==> config.mk <==
export PLATFORM = ihp-sg13g2
export DESIGN_NAME = fetch_unit_flat
export DESIGN_NICKNAME = d
export VERILOG_FILES = /design/src/rtl/fetch_pkg.sv /design/src/rtl/fetch_unit_if.sv /design/src/rtl/program_counter.sv /design/src/rtl/fetch_unit.sv /design/src/flat_wrapper.sv
export SDC_FILE = /design/constraint.sdc
export NUM_CORES = 1
export LEC_CHECK = 0
export BUFFER_PORTS_ARGS = -buffer_cell sg13g2_buf_2
export CAP_MARGIN = 0
export CORE_MARGIN = 30
export CORE_UTILIZATION = 45
export CTS_CLUSTER_SIZE = 7
export DETAILED_ROUTE_END_ITERATION = 10
export GPL_ROUTABILITY_DRIVEN = 1
export GPL_TIMING_DRIVEN = 0
export PLACE_DENSITY = 0.77
export SYNTH_ARGS = -nofsm -noshare
export SYNTH_HDL_FRONTEND = slang
export SYNTH_SLANG_ARGS = --single-unit
export TNS_END_PERCENT = 100
==> constraint.sdc <==
create_clock -name clk -period 1 [get_ports clk]
set_input_delay 0.05 -clock clk [delete_from_list [all_inputs] [get_ports clk]]
set_output_delay 0.05 -clock clk [all_outputs]
set_load 0.01 [all_outputs]
==> src/rtl/fetch_pkg.sv <==
// Shared definitions for the instruction fetch stage: state encoding and
// default geometry of the program memory.
package fetch_pkg;

  typedef enum logic [1:0] {
    ST_IDLE = 2'd0,
    ST_RUN  = 2'd1,
    ST_HALT = 2'd2
  } fetch_state_e;

  localparam int DEF_ADDR_W    = 8;
  localparam int DEF_INSTR_W   = 15;
  localparam int DEF_MEM_DEPTH = 15;
  localparam int DEF_RESET_PC  = 0;

endpackage

==> src/rtl/fetch_unit_if.sv <==
// Bundle of the fetch stage's memory, decode and control signals.
// Handshake: decode consumes instr when instr_valid && instr_ready on a rising
// edge; while instr_valid && !instr_ready, instr and instr_pc are held stable.
interface fetch_unit_if
  import fetch_pkg::*;
#(
  parameter int ADDR_W  = DEF_ADDR_W,
  parameter int INSTR_W = DEF_INSTR_W
);
  logic [ADDR_W-1:0]  imem_addr;
  logic [INSTR_W-1:0] imem_data;
  logic [INSTR_W-1:0] instr;
  logic [ADDR_W-1:0]  instr_pc;
  logic               instr_valid;
  logic               instr_ready;
  logic               jump_en;
  logic [ADDR_W-1:0]  jump_addr;
  logic               halt;
  logic               halted;

  modport master (
    output imem_addr, instr, instr_pc, instr_valid, halted,
    input  imem_data, instr_ready, jump_en, jump_addr, halt
  );

  modport slave (
    input  imem_addr, instr, instr_pc, instr_valid, halted,
    output imem_data, instr_ready, jump_en, jump_addr, halt
  );
endinterface

==> src/rtl/program_counter.sv <==
// Program counter register with wrap at the end of program memory and
// clamping of out-of-range jump targets. Load has priority over advance.
module program_counter
  import fetch_pkg::*;
#(
  parameter int ADDR_W    = DEF_ADDR_W,
  parameter int MEM_DEPTH = DEF_MEM_DEPTH,
  parameter int RESET_PC  = DEF_RESET_PC
) (
  input  logic              clk,
  input  logic              rst_n,
  input  logic              i_load,
  input  logic [ADDR_W-1:0] i_load_addr,
  input  logic              i_advance,
  output logic [ADDR_W-1:0] o_pc
);

  localparam logic [ADDR_W-1:0] LAST_ADDR = ADDR_W'(MEM_DEPTH - 1);
  localparam logic [ADDR_W-1:0] DEPTH_A   = ADDR_W'(MEM_DEPTH);

  logic [ADDR_W-1:0] r_pc;
  logic [ADDR_W-1:0] w_pc_next;
  logic [ADDR_W-1:0] w_target;

  assign w_pc_next = (r_pc == LAST_ADDR) ? '0 : r_pc + 1'b1;
  assign w_target  = (i_load_addr >= DEPTH_A) ? '0 : i_load_addr;

  always_ff @(posedge clk or negedge rst_n) begin
    if (!rst_n) begin
      r_pc <= ADDR_W'(RESET_PC);
    end else if (i_load) begin
      r_pc <= w_target;
    end else if (i_advance) begin
      r_pc <= w_pc_next;
    end
  end

  assign o_pc = r_pc;

endmodule

==> src/rtl/fetch_unit.sv <==
// Instruction fetch stage: owns the PC, reads instruction memory
// combinationally and presents one registered instruction to decode.
module fetch_unit
  import fetch_pkg::*;
#(
  parameter int ADDR_W    = DEF_ADDR_W,
  parameter int INSTR_W   = DEF_INSTR_W,
  parameter int MEM_DEPTH = DEF_MEM_DEPTH,
  parameter int RESET_PC  = DEF_RESET_PC
) (
  input  logic         clk,
  input  logic         rst_n,
  fetch_unit_if.master bus,
  output fetch_state_e o_state
);

  fetch_state_e       r_state;
  fetch_state_e       w_state_next;
  logic [INSTR_W-1:0] r_instr;
  logic [ADDR_W-1:0]  r_instr_pc;
  logic               r_valid;
  logic [ADDR_W-1:0]  w_pc;
  logic               w_slot_free;
  logic               w_capture;
  logic               w_clear;
  logic               w_pc_load;
  logic               w_pc_adv;

  program_counter #(
    .ADDR_W   (ADDR_W),
    .MEM_DEPTH(MEM_DEPTH),
    .RESET_PC (RESET_PC)
  ) u_pc (
    .clk        (clk),
    .rst_n      (rst_n),
    .i_load     (w_pc_load),
    .i_load_addr(bus.jump_addr),
    .i_advance  (w_pc_adv),
    .o_pc       (w_pc)
  );

  assign w_slot_free = !r_valid || bus.instr_ready;

  always_ff @(posedge clk or negedge rst_n) begin
    if (!rst_n) begin
      r_state <= ST_IDLE;
    end else begin
      r_state <= w_state_next;
    end
  end

  // Halt outranks jump; a pending instruction drains while halting.
  always_comb begin
    w_state_next = r_state;
    w_capture    = 1'b0;
    w_clear      = 1'b0;
    w_pc_load    = 1'b0;
    w_pc_adv     = 1'b0;
    unique case (r_state)
      ST_IDLE: w_state_next = ST_RUN;
      ST_RUN: begin
        if (bus.halt) begin
          w_state_next = ST_HALT;
          w_clear      = r_valid && bus.instr_ready;
        end else if (bus.jump_en) begin
          w_pc_load = 1'b1;
          w_clear   = 1'b1;
        end else if (w_slot_free) begin
          w_capture = 1'b1;
          w_pc_adv  = 1'b1;
        end
      end
      ST_HALT: begin
        if (bus.jump_en && !bus.halt) begin
          w_state_next = ST_RUN;
          w_pc_load    = 1'b1;
          w_clear      = 1'b1;
        end else if (bus.instr_ready) begin
          w_clear = 1'b1;
        end
      end
      default: w_state_next = ST_IDLE;
    endcase
  end

  always_ff @(posedge clk or negedge rst_n) begin
    if (!rst_n) begin
      r_instr    <= '0;
      r_instr_pc <= '0;
      r_valid    <= 1'b0;
    end else if (w_clear) begin
      r_valid <= 1'b0;
    end else if (w_capture) begin
      r_instr    <= bus.imem_data;
      r_instr_pc <= w_pc;
      r_valid    <= 1'b1;
    end
  end

  assign bus.imem_addr   = w_pc;
  assign bus.instr       = r_instr;
  assign bus.instr_pc    = r_instr_pc;
  assign bus.instr_valid = r_valid;
  assign bus.halted      = (r_state == ST_HALT);
  assign o_state         = r_state;

endmodule

==> src/flat_wrapper.sv <==
// flat-port wrapper written by rule: the top's interface ports become plain ports
module fetch_unit_flat import fetch_pkg::*;
#(
  parameter int ADDR_W    = DEF_ADDR_W,
  parameter int INSTR_W   = DEF_INSTR_W,
  parameter int MEM_DEPTH = DEF_MEM_DEPTH,
  parameter int RESET_PC  = DEF_RESET_PC
)
  (clk, rst_n, o_state, bus_imem_addr, bus_instr, bus_instr_pc, bus_instr_valid, bus_halted, bus_imem_data, bus_instr_ready, bus_jump_en, bus_jump_addr, bus_halt);
  fetch_unit_if #(.ADDR_W(ADDR_W), .INSTR_W(INSTR_W)) bus_i ();
  input  logic clk;
  input  logic rst_n;
  output fetch_state_e o_state;
  output wire logic [$bits(bus_i.imem_addr)-1:0] bus_imem_addr;
  output wire logic [$bits(bus_i.instr)-1:0] bus_instr;
  output wire logic [$bits(bus_i.instr_pc)-1:0] bus_instr_pc;
  output wire logic [$bits(bus_i.instr_valid)-1:0] bus_instr_valid;
  output wire logic [$bits(bus_i.halted)-1:0] bus_halted;
  input wire logic [$bits(bus_i.imem_data)-1:0] bus_imem_data;
  input wire logic [$bits(bus_i.instr_ready)-1:0] bus_instr_ready;
  input wire logic [$bits(bus_i.jump_en)-1:0] bus_jump_en;
  input wire logic [$bits(bus_i.jump_addr)-1:0] bus_jump_addr;
  input wire logic [$bits(bus_i.halt)-1:0] bus_halt;
  assign bus_imem_addr = bus_i.imem_addr;
  assign bus_instr = bus_i.instr;
  assign bus_instr_pc = bus_i.instr_pc;
  assign bus_instr_valid = bus_i.instr_valid;
  assign bus_halted = bus_i.halted;
  assign bus_i.imem_data = bus_imem_data;
  assign bus_i.instr_ready = bus_instr_ready;
  assign bus_i.jump_en = bus_jump_en;
  assign bus_i.jump_addr = bus_jump_addr;
  assign bus_i.halt = bus_halt;
  fetch_unit #(.ADDR_W(ADDR_W), .INSTR_W(INSTR_W), .MEM_DEPTH(MEM_DEPTH), .RESET_PC(RESET_PC)) u_core (.clk(clk), .rst_n(rst_n), .bus(bus_i), .o_state(o_state));
endmodule
; After elaboration in Yosys (flattened, before gate mapping)
; Cells that the tools add are included.
[classes]
n_lt_le_gt_ge = 1
n_reduce_logical = 10
n_mux = 21
n_bitwise = 1
add_sub_neg = 1
eq_ne = 5
[ops]
columns = op, n
row1 = $mux 8, 4
row2 = $mux 1, 12
row3 = $add 8x1->8 const B, 1
row4 = $eq 8x4->1 const B, 1
row5 = $ge 8x4->1 const B, 1
row6 = $pmux 2 s3, 1
row7 = $mux 2, 2
row8 = $pmux 1 s2, 2
row9 = $reduce_and 2->1, 2
row10 = $reduce_bool 2->1, 2
row11 = $eq 2x1->1 const B, 1
row12 = $eq 2x2->1 const B, 1
row13 = $logic_and 1x1->1, 2
row14 = $logic_not 1->1, 2
row15 = $logic_not 2->1, 1
row16 = $ne 2x1->1 const B, 1
row17 = $ne 2x2->1 const B, 1
row18 = $logic_or 1x1->1, 1
row19 = $not 1->1, 1
[word_totals]
register_bits = 34

; Logic depth before layout (Yosys ltp)
; Gate-level depths: netlist (run 1).
[logic_depth]
depth_word = 8
ltp_mapped = 6
depth_no_buf = 5

; By module
; A second synthesis (run 1) with hierarchy kept.
[hier_totals]
cells_unflattened = 132
area_unflattened_um2 = 2814.1
[modules_own_cells]
columns = module, cells_each, area_each_um2, n_inst, seq_area_each_um2
row1 = fetch_unit, 72, 1923.2, 1, 1273.7
row2 = program_counter, 60, 890.9, 1, 391.9

; Worst setup path before layout (run 1)
; OpenSTA, ideal clock, no wires.
[synth_timing]
path_type = reg-to-reg
startpoint = register u_core.r_state[1] (netlist: u_core.o_state[1])
endpoint = register u_core.u_pc.r_pc[6] (netlist: u_core.u_pc.o_pc[6])
path_slack_ns = -0.074
n_path_buf = 0
arrival_ns = 0.948
required_time_ns = 0.875
path_stages_with_launch = 6
setup_ns = 0.125
path_cell_list = dfrbpq_1 nand2b_2 nor4_2 nand4_1 xnor2_1 nor2b_1
[synth_via]
elab_chain_cells = 3
[synth_rtl]
columns = element, line_no
row1 = "start, declared", fetch_unit.sv:17  ; fetch_state_e r_state;
row2 = "start signal, assigned", fetch_unit.sv:48  ; r_state <= w_state_next;
row3 = $eq 2x2->1 / $eq 2x1->1 (equally long branches), fetch_unit.sv:59  ; unique case (r_state)
row4 = $pmux 1 s2 / $mux 1 (equally long branches), fetch_unit.sv:59
row5 = $mux 8 / $reduce_bool 2->1 (equally long branches), --
row6 = "end signal, assigned", program_counter.sv:30  ; r_pc <= ADDR_W'(RESET_PC);
row7 = "end signal, assigned", program_counter.sv:32  ; r_pc <= w_target;
row8 = "end signal, assigned", program_counter.sv:34  ; r_pc <= w_pc_next;
row9 = "end, declared", program_counter.sv:21  ; logic [ADDR_W-1:0] r_pc;
; Parallel ways exist; a longest one is shown, timed or not.
; A chain may end at the register's enable or synchronous reset.

; Worst setup path in the final report (run 1)
[layout_timing]
startpoint = register u_core.r_state[1] (netlist: u_core.o_state[1])
endpoint = register u_core.u_pc.r_pc[3] (netlist: u_core.u_pc.o_pc[3])
; Same word-level chain as after synthesis.

==> results.yml, run 1 <==
run:
  cap_violations: 0
floorplanning:
  tap_cells: 0
  die_area_sq_um: 19300
  rows: 20
  fp.dieH_microns: 139
  die_w_microns: 139
  start_util_pct: 47.3
  core_area_sq_um: 5910
  boundaryPins: 63
power_and_ir_drop:
  leakagePower_uw: 0.154
  power_uw: 4720
  power_density_nw_per_um2: 1210
  ir_drop_mv: 5.39
cells_and_area:
  design_area_sq_um: 3910
  antennaDiodeCount: 0
  mostFrequentLayoutCell: "buf_2"
  fill_cells: 290
  area_delta_synth_final_pct: 39.7
  nNetsFinal: 253
  drive_gt1_share_pct: 40.0
  stdcell_count: 230
  final_cell_mix: "buf_2, dfrbpq_1, mux2_1"
sta:
  period_needed_ns: 1.05
  holdWs_ns: 0.0203
  setup_viol: 25
  drv_fanout: 0
  relSlewSlack_pct: 87.3
  final_hold_viol_count: 0
  worstMarginPinSlew_ns: 0.318
  fin_skew_ns: 0.00463
  max_freq_mhz: 951
  finalWorstSetupSlack_ns: -0.0518
  rsz0062_at_grt: "true"
  period_share_pct: 105
  drv_slew: 0
synth:
  yosysTopAreaCell: "dfrbpq_1"
  synth_area_leaders: "dfrbpq_1, mux2_1, o21ai_1"
  synth_nets: 155
  netlist_area_sq_um: 2800
  synth_top_cell_area_share_pct: 59.6
  synth_cells: 127
  synth_cell_types: 26
  yosysWarnings: 1
  ys_ff_latch: 34
  synth.avg_cell_area_sq_um: 22.0
  yosysSeqAreaShare_pct: 59.6
routing:
  drc_errors: 0
  drt_pass1_iterations: 4
  viasPerCell: 5.60
  dr.first_iter.drc_count: 59
  vias: 1287
  drt_wl_total_microns: 6790
  wl_per_cell_microns: 29.5
  ant_nets: 0
place:
  hpwl_microns: 5360
  port_buffers: 62
  dpl-instance-area_sq_um: 3420
  pre_cts_ws_ns: -0.266
  place_congestion: 0.545
  dp_cells: 197
global_route:
  grt_usage_pct: 4.63
  grt-ovfl-total: 0
  grt_pass1_vias: 1366
  grt_max_degree: 9
  antenna_found_initial: 0
  grt_first_pass_wirelength_microns: 9710
critical_path:
  r2r_slack_ns: -0.05
  crit_required_ns: 1.10
  crit_type: "reg2reg"
  critPathLaunchType: "flip-flop"
  cp-end-kind: "flip-flop"
  cp.arrival_ns: 1.16
  path_max_fanout: 3
min_path:
  min_path_type: "in2reg"
cts:
  cts_tree: "built"
  path_clk_slew_ns: 0.04
  clkLatencyLatePin_ns: 0.22
  htreeDepth: 3
  cts_buffers: 9
  cts_root_buffer: "buf_4"
  clock_path_buffers: 2
  cts_hold_buf: 0
  cts_num_sinks: 34
outcome:
  outcome: "finished, violations left"
  violations: "negative setup slack"
state kept, by name (all words and copies together), names as in the netlist:
signal,cells
u_core.bus.instr,15
u_core.bus.instr_pc,8
u_core.bus.instr_valid,1
u_core.o_state,2
u_core.u_pc.o_pc,8
synthesized netlist by cell type:
master / instances
a21o_1: 1
a21oi_1: 2
and2_1: 5
and4_1: 1
buf_1: 2
buf_2: 1
buf_4: 2
dfrbpq_1: 34
inv_1: 2
mux2_1: 23
nand2_1: 2
nand2b_1: 1
nand2b_2: 1
nand3_1: 8
nand3b_1: 5
nand4_1: 7
nor2_1: 5
nor2_2: 2
nor2b_1: 5
nor3_1: 2
nor4_1: 1
nor4_2: 1
o21ai_1: 9
or4_1: 1
xnor2_1: 2
xor2_1: 2
metrics by stage:
stage	util, %	TNS, ns
2_1_floorplan	-	-0.139
3_3_place_gp	56.8	-1.61
4_1_cts	64.4	-0.583
5_1_grt	66.0	-1.58
6_report	66.0	-0.322
3_5_place_dp	57.8	-5.52
cells by family (layout without fill, tap and decap cells):
kind of cell	Yosys count	after routing	synth area share, %
multiplexers	23	23	14.9
flip-flops	34	34	59.6
XOR/XNOR	4	4	2.08
buffers and inverters	7	110	2.27
AO/OA/AOI/OAI	12	12	4.02
AND/OR/NAND/NOR	47	47	17.1
what timing repair did:
action | in CTS | in global routing
resized for setup | 20 | 5
setup endpoints to repair | 28 | 26
hold endpoints to repair | 0 | 0
pin swaps | 5 | 7
setup buffers | 10 | 8
gates cloned | 0 | 0
power by group:
group	total (uW)	internal [uW]	switching [uW]
sequential	2680	2480	194
combinational	1360	802	559
clock	687	358	328
total	4720	3640	1080
routing by layer:
metal	GRT usage (%)	wire, microns	up-vias
Metal5	0	0	-
Metal4	0	68	0
Metal3	7.63	3050	18
Metal2	11.3	3670	582
Metal1	-	-	687
worst max-delay path, cell delays in order (launching register included):
cell and delay [ns]:
dfrbpq_2 0.19, nand2b_2 0.12, nor4_2 0.15, buf_1 0.11
buf_1 0.10, and2_1 0.12, nand3b_1 0.09, nand3_1 0.06
layout make-up:
| class | count | area [sq um] | share of cell area [%] |
|---|---|---|---|
| Multi-Input combinational cell | 86 | 1080 | 27.6 |
| Inverter | 2 | 10.9 | 0.279 |
| Clock buffer | 10 | 138 | 3.53 |
| Clock inverter | 6 | 32.7 | 0.836 |
| Timing Repair Buffer | 88 | 851 | 21.8 |
| Buffer | 4 | 123 | 3.16 |
| Sequential cell | 34 | 1670 | 42.8 |
path summary, 6_finish.rpt:
check                                      from                      to  cells after the start
setup / recovery              u_core.o_state[1]     u_core.u_pc.o_pc[3]                      7
hold / removal                 bus_imem_data[7]     u_core.bus.instr[7]                      2
setup reg to reg              u_core.o_state[1]     u_core.u_pc.o_pc[3]                      7
hold reg to reg            u_core.bus.instr[14]    u_core.bus.instr[14]                      1
max in group asynchronous                 rst_n     u_core.bus.instr[3]                      4
min in group asynchronous                 rst_n  u_core.bus.instr_pc[1]                      2
(Power assumes the default switching activity.)
==> inputs of run 2 (changes only) <==
--- a/config.mk
+++ b/config.mk
@@ -14,5 +14,5 @@
 export GPL_ROUTABILITY_DRIVEN = 1
 export GPL_TIMING_DRIVEN = 0
-export PLACE_DENSITY = 0.77
+export PLACE_DENSITY = 0.84
 export SYNTH_ARGS = -nofsm -noshare
 export SYNTH_HDL_FRONTEND = slang
==> constraint.sdc (replaced) <==
create_clock -name clk -period 1 [get_ports clk]
set_input_delay 0.25 -clock clk [delete_from_list [all_inputs] [get_ports clk]]
set_output_delay 0.25 -clock clk [all_outputs]
set_load 0.01 [all_outputs]
==> run 2 against run 1 <==
  * The run still ends with negative setup slack unresolved
  * Register-to-register slack is essentially flat
  * First-iteration DRC count grew 17%
  * Clock-buffer cell count is the same
  * Global-route usage grew 0.092 points
  * Sequential power is essentially flat
  * Via count shrank 0.70%
  * Worst setup slack lost 0.0095 ns
  * Critical path depth shrank 1
  * Maximum frequency shrank 0.89%
  * Largest power group unchanged
==> results.yml, run 2 (synthesis gave the netlist of run 1 again) <==
place:
  dpl-instance-area_sq_um: 3420
  place_congestion: 0.551
  hpwl_microns: 5280
  dp_cells: 197
  port_buffers: 62
critical_path:
  crit_required_ns: 1.10
  crit_type: "reg2reg"
  cp-end-kind: "flip-flop"
  path_max_fanout: 8
  critPathLaunchType: "flip-flop"
  cp.arrival_ns: 1.16
sta:
  setup-tns-final_ns: -0.967
  rsz0062_at_grt: "true"
  drv_fanout: 0
  worstMarginPinSlew_ns: 0.321
  drv_slew: 0
  finalWorstSetupSlack_ns: -0.0612
  relSlewSlack_pct: 87.2
  fin_skew_ns: 0.00449
  period_share_pct: 106
  setup_viol: 25
  period_needed_ns: 1.06
  max_freq_mhz: 942
  holdWs_ns: 0.221
  final_hold_viol_count: 0
cells_and_area:
  final_cell_mix: "buf_2, dfrbpq_1, mux2_1"
  nNetsFinal: 249
  largest_reg_flops: 15
  antennaDiodeCount: 0
  design_area_sq_um: 3860
  fill_cells: 267
  area_delta_synth_final_pct: 38.0
  drive_gt1_share_pct: 41.2
  mostFrequentLayoutCell: "buf_2"
  stdcell_count: 226
global_route:
  grt_pass1_vias: 1283
  grt_first_pass_wirelength_microns: 9660
  grt_max_degree: 9
  antenna_found_initial: 0
  grt_usage_pct: 4.72
  grt-ovfl-total: 0
outcome:
  outcome: "finished, violations left"
  violations: "negative setup slack"
floorplanning:
  rows: 20
  die_w_microns: 139
  start_util_pct: 47.3
  core_area_sq_um: 5910
  fp.dieH_microns: 139
  die_area_sq_um: 19300
  tap_cells: 0
  boundaryPins: 63
routing:
  ant_nets: 0
  drt_pass1_iterations: 4
  wl_metal4_microns: 124
  wl_per_cell_microns: 30.3
  drt_wl_total_microns: 6840
  wl_metal3_microns: 2980
  drc_errors: 0
  dr.first_iter.drc_count: 69
  viasPerCell: 5.65
  vias: 1278
  wl_metal2_microns: 3730
cts:
  path_clk_slew_ns: 0.04
  clkLatencyLatePin_ns: 0.22
  htreeDepth: 3
  cts_hold_buf: 0
  cts_root_buffer: "buf_4"
  clock_path_buffers: 2
  cts_buffers: 9
  cts_tree: "built"
  cts_num_sinks: 34
power_and_ir_drop:
  power_uw: 4720
  ir_drop_mv: 7.22
  power_density_nw_per_um2: 1220
  leakagePower_uw: 0.162
min_path:
  min_path_type: "in2reg"
run:
  cap_violations: 0
==> run 2: cell count changes in the layout (fill, tap and decap cells not counted), sizes merged <==
cell  delta
buf      -4
==> run 2: area by class of cell <==
type                       instances  area, sq um  share of cell area (%)
sequential                        34         1670                    43.4
inverter                           2         10.9                   0.282
buffer                             3         70.8                    1.83
clock inverter                     6         32.7                   0.847
multi-input combinational         86         1090                    28.2
timing repair buffer              85          844                    21.9
clock buffer                      10          138                    3.57
==> run 2: path summary, 6_finish.rpt <==
kind,startpoint,end,slack (ns),cells past startpoint
max,u_core.o_state[1],u_core.bus.instr_pc[1],-0.06,6
min,bus_imem_data[8],u_core.bus.instr[8],0.22,2
max reg2reg,u_core.o_state[1],u_core.bus.instr_pc[1],-0.06,6
min reg2reg,u_core.bus.instr[12],u_core.bus.instr[12],0.32,1
max in group asynchronous,rst_n,u_core.bus.instr[6],0.27,3
min in group asynchronous,rst_n,u_core.o_state[0],0.43,2
==> run 2: where the power goes <==
part	total (uW)	internal (uW)	switching (uW)
logic	1360	787	571
registers	2690	2480	208
clock network	677	358	319
total	4720	3630	1100
==> run 2: timing repair <==
item                       4_1_cts  5_1_grt
setup buffers                   11        4
setup endpoints to repair       28       29
gates resized for setup         20        3
pin swaps                        6        9
==> run 2: stage by stage <==
step | util, % | setup slack (ns)
floorplan | - | -0.0602
global placement | 56.8 | -0.173
detailed placement | 57.8 | -0.382
CTS | 64.6 | -0.0708
global route | 65.2 | -0.100
finish | 65.2 | -0.0612
==> run 2: critical path, stage by stage, from the launching register on <==
cell and delay [ns]:
dfrbpq_2 0.20, nand2b_2 0.13, or4_1 0.22, buf_8 0.10, buf_8 0.08, buf_16 0.08, mux2_1 0.14
==> run 2: per-layer routing <==
layer,global-route usage [%],vias up,share of wire (%)
Metal4,0,0,1.8
Metal2,11.9,571,55
Metal3,7.50,27,44
Metal5,0,-,0
Metal1,-,680,-
==> inputs of run 3 (changes only) <==
CORE_UTILIZATION = 49   (was 45)
PLACE_DENSITY = 0.87   (was 0.84)
clock period = 1.22 ns   (was 1 ns; I/O delays follow)
==> run 3 against run 2 <==
  * The flow now finishes without violations
  * Global-route usage rose by 0.20 points
  * Highest routed layer unchanged
  * Register-to-register slack improved by 0.13 ns
  * Clock-buffer cell count fell by 1
  * Non-clock buffer count down 10
  * Power fell by 22%
  * Combinational power down 30%
  * Largest cell class unchanged
  * Die area down 4.7%
  * Sequential power decreased by 18%
  * Clock power decreased by 19%
==> results.yml, run 3 (synthesis gave the netlist of run 1 again) <==
outcome:
  outcome: "complete, no violations"
cts:
  clock_path_buffers: 2
  htreeDepth: 3
  cts_num_sinks: 34
  cts_root_buffer: "buf_4"
  cts_tree: "built"
  path_clk_slew_ns: 0.04
  clkLatencyLatePin_ns: 0.22
  cts_hold_buf: 0
  cts_buffers: 9
min_path:
  hold_path.startpoint: "bus_imem_data[8]"
  whs_path_depth: 2
  min_path_type: "in2reg"
  hold_end: "u_core.bus.instr[8]"
global_route:
  grt_first_pass_wirelength_microns: 9450
  antenna_found_initial: 0
  grt_pass1_vias: 1304
  grt_usage_pct: 4.92
  grt_max_degree: 9
  grt-ovfl-total: 0
power_and_ir_drop:
  power_density_nw_per_um2: 1020
  leakagePower_uw: 0.134
  ir_drop_mv: 7.12
sta:
  worstMarginPinSlew_ns: 0.323
  period_needed_ns: 1.16
  drv_fanout: 0
  final_hold_viol_count: 0
  rsz0062_at_grt: "false"
  holdWs_ns: 0.277
  period_share_pct: 94.7
  fin_skew_ns: 0.00552
  setup-tns-final_ns: 0
  drv_slew: 0
  max_freq_mhz: 865
  finalWorstSetupSlack_ns: 0.0646
  setup_viol: 0
  relSlewSlack_pct: 87.1
routing:
  wl_metal3_microns: 2930
  drc_errors: 0
  vias: 1239
  dr.first_iter.drc_count: 33
  drt_wl_total_microns: 6640
  viasPerCell: 5.76
  drt_pass1_iterations: 4
  ant_nets: 0
  wl_metal4_microns: 72
  wl_metal2_microns: 3640
  wl_per_cell_microns: 30.9
cells_and_area:
  final_cell_mix: "buf_2, dfrbpq_1, mux2_1"
  fill_cells: 250
  antennaDiodeCount: 0
  area_delta_synth_final_pct: 30.0
  mostFrequentLayoutCell: "buf_2"
  nNetsFinal: 239
  largest_reg_flops: 15
  drive_gt1_share_pct: 40.5
floorplanning:
  boundaryPins: 63
  die_area_sq_um: 18400
  start_util_pct: 52.0
  tap_cells: 0
  core_area_sq_um: 5380
  fp.dieH_microns: 136
  rows: 19
  die_w_microns: 136
critical_path:
  r2r-end: "u_core.bus.instr[1]"
  cp-end-kind: "flip-flop"
  r2r-start: "u_core.o_state[1]"
  r2r_slack_ns: 0.06
  path_max_fanout: 8
  rr_worst_depth: 6
  critPathLaunchType: "flip-flop"
  cp.arrival_ns: 1.26
  crit_type: "reg2reg"
  crit_required_ns: 1.32
run:
  cap_violations: 0
place:
  hpwl_microns: 5480
  pre_cts_ws_ns: -0.197
  port_buffers: 62
  place_congestion: 0.565
## run 3: changes by cell type in the layout (fill, tap and decap cells not counted), sizes merged
| cell | before | now |
|---|---|---|
| buf | 98 | 87 |
## run 3: worst max-delay path, stage by stage, from the launching register on
cell      delay (ns)
dfrbpq_2        0.21
nand2b_2        0.14
or4_1           0.19
buf_2           0.13
buf_4           0.11
buf_4           0.10
mux2_1          0.15
## run 3: layer usage
layer	vias to the layer above	share of wire, %	global-route usage, %
Metal5	-	0	0
Metal4	0	1.1	0
Metal1	657	-	-
Metal3	21	44	7.68
Metal2	561	55	12.5
## run 3: cell type report
type	instances	area [sq um]	area share [%]
inverter	2	10.9	0.299
timing repair buffer	73	662	18.2
clock inverter	6	32.7	0.898
multi-input combinational	86	1080	29.6
clock buffer	9	131	3.59
sequential	34	1670	45.9
buffer	5	52.6	1.45
## run 3: stage by stage
step	std cells	utilization (%)	power, uW	area (sq um)
finish	215	67.6	3700	3640
CTS	215	67.3	3730	3620
floorplan	127	-	2660	2800
global placement	189	62.4	3090	3360
detailed placement	197	63.5	3150	3420
global route	215	67.6	3870	3640
## run 3: how the worst max path moves through the flow
stage,from,to,slack (ns),depth (start not counted)
2_1_floorplan,u_core.o_state[1],u_core.u_pc.o_pc[6],0.15,5
3_3_place_gp,bus_jump_en,u_core.u_pc.o_pc[2],0.002,6
3_5_place_dp,bus_instr_ready,u_core.bus.instr[1],-0.20,7
4_1_cts,u_core.bus.instr_valid,u_core.bus.instr[4],0.0003,6
5_1_grt,u_core.bus.instr_valid,u_core.bus.instr[4],0.02,6
6_report,u_core.o_state[1],u_core.bus.instr[1],0.06,6
## run 3: power by group
group / switching [uW] / internal (uW)
clock: 262 / 284
sequential: 177 / 2030
combinational: 420 / 528
## run 3: timing repair
item / CTS / global route
pin swaps: 1 / 1
setup endpoints to repair: 22 / 20
setup buffers: 3 / 0
gates resized for setup: 5 / 4
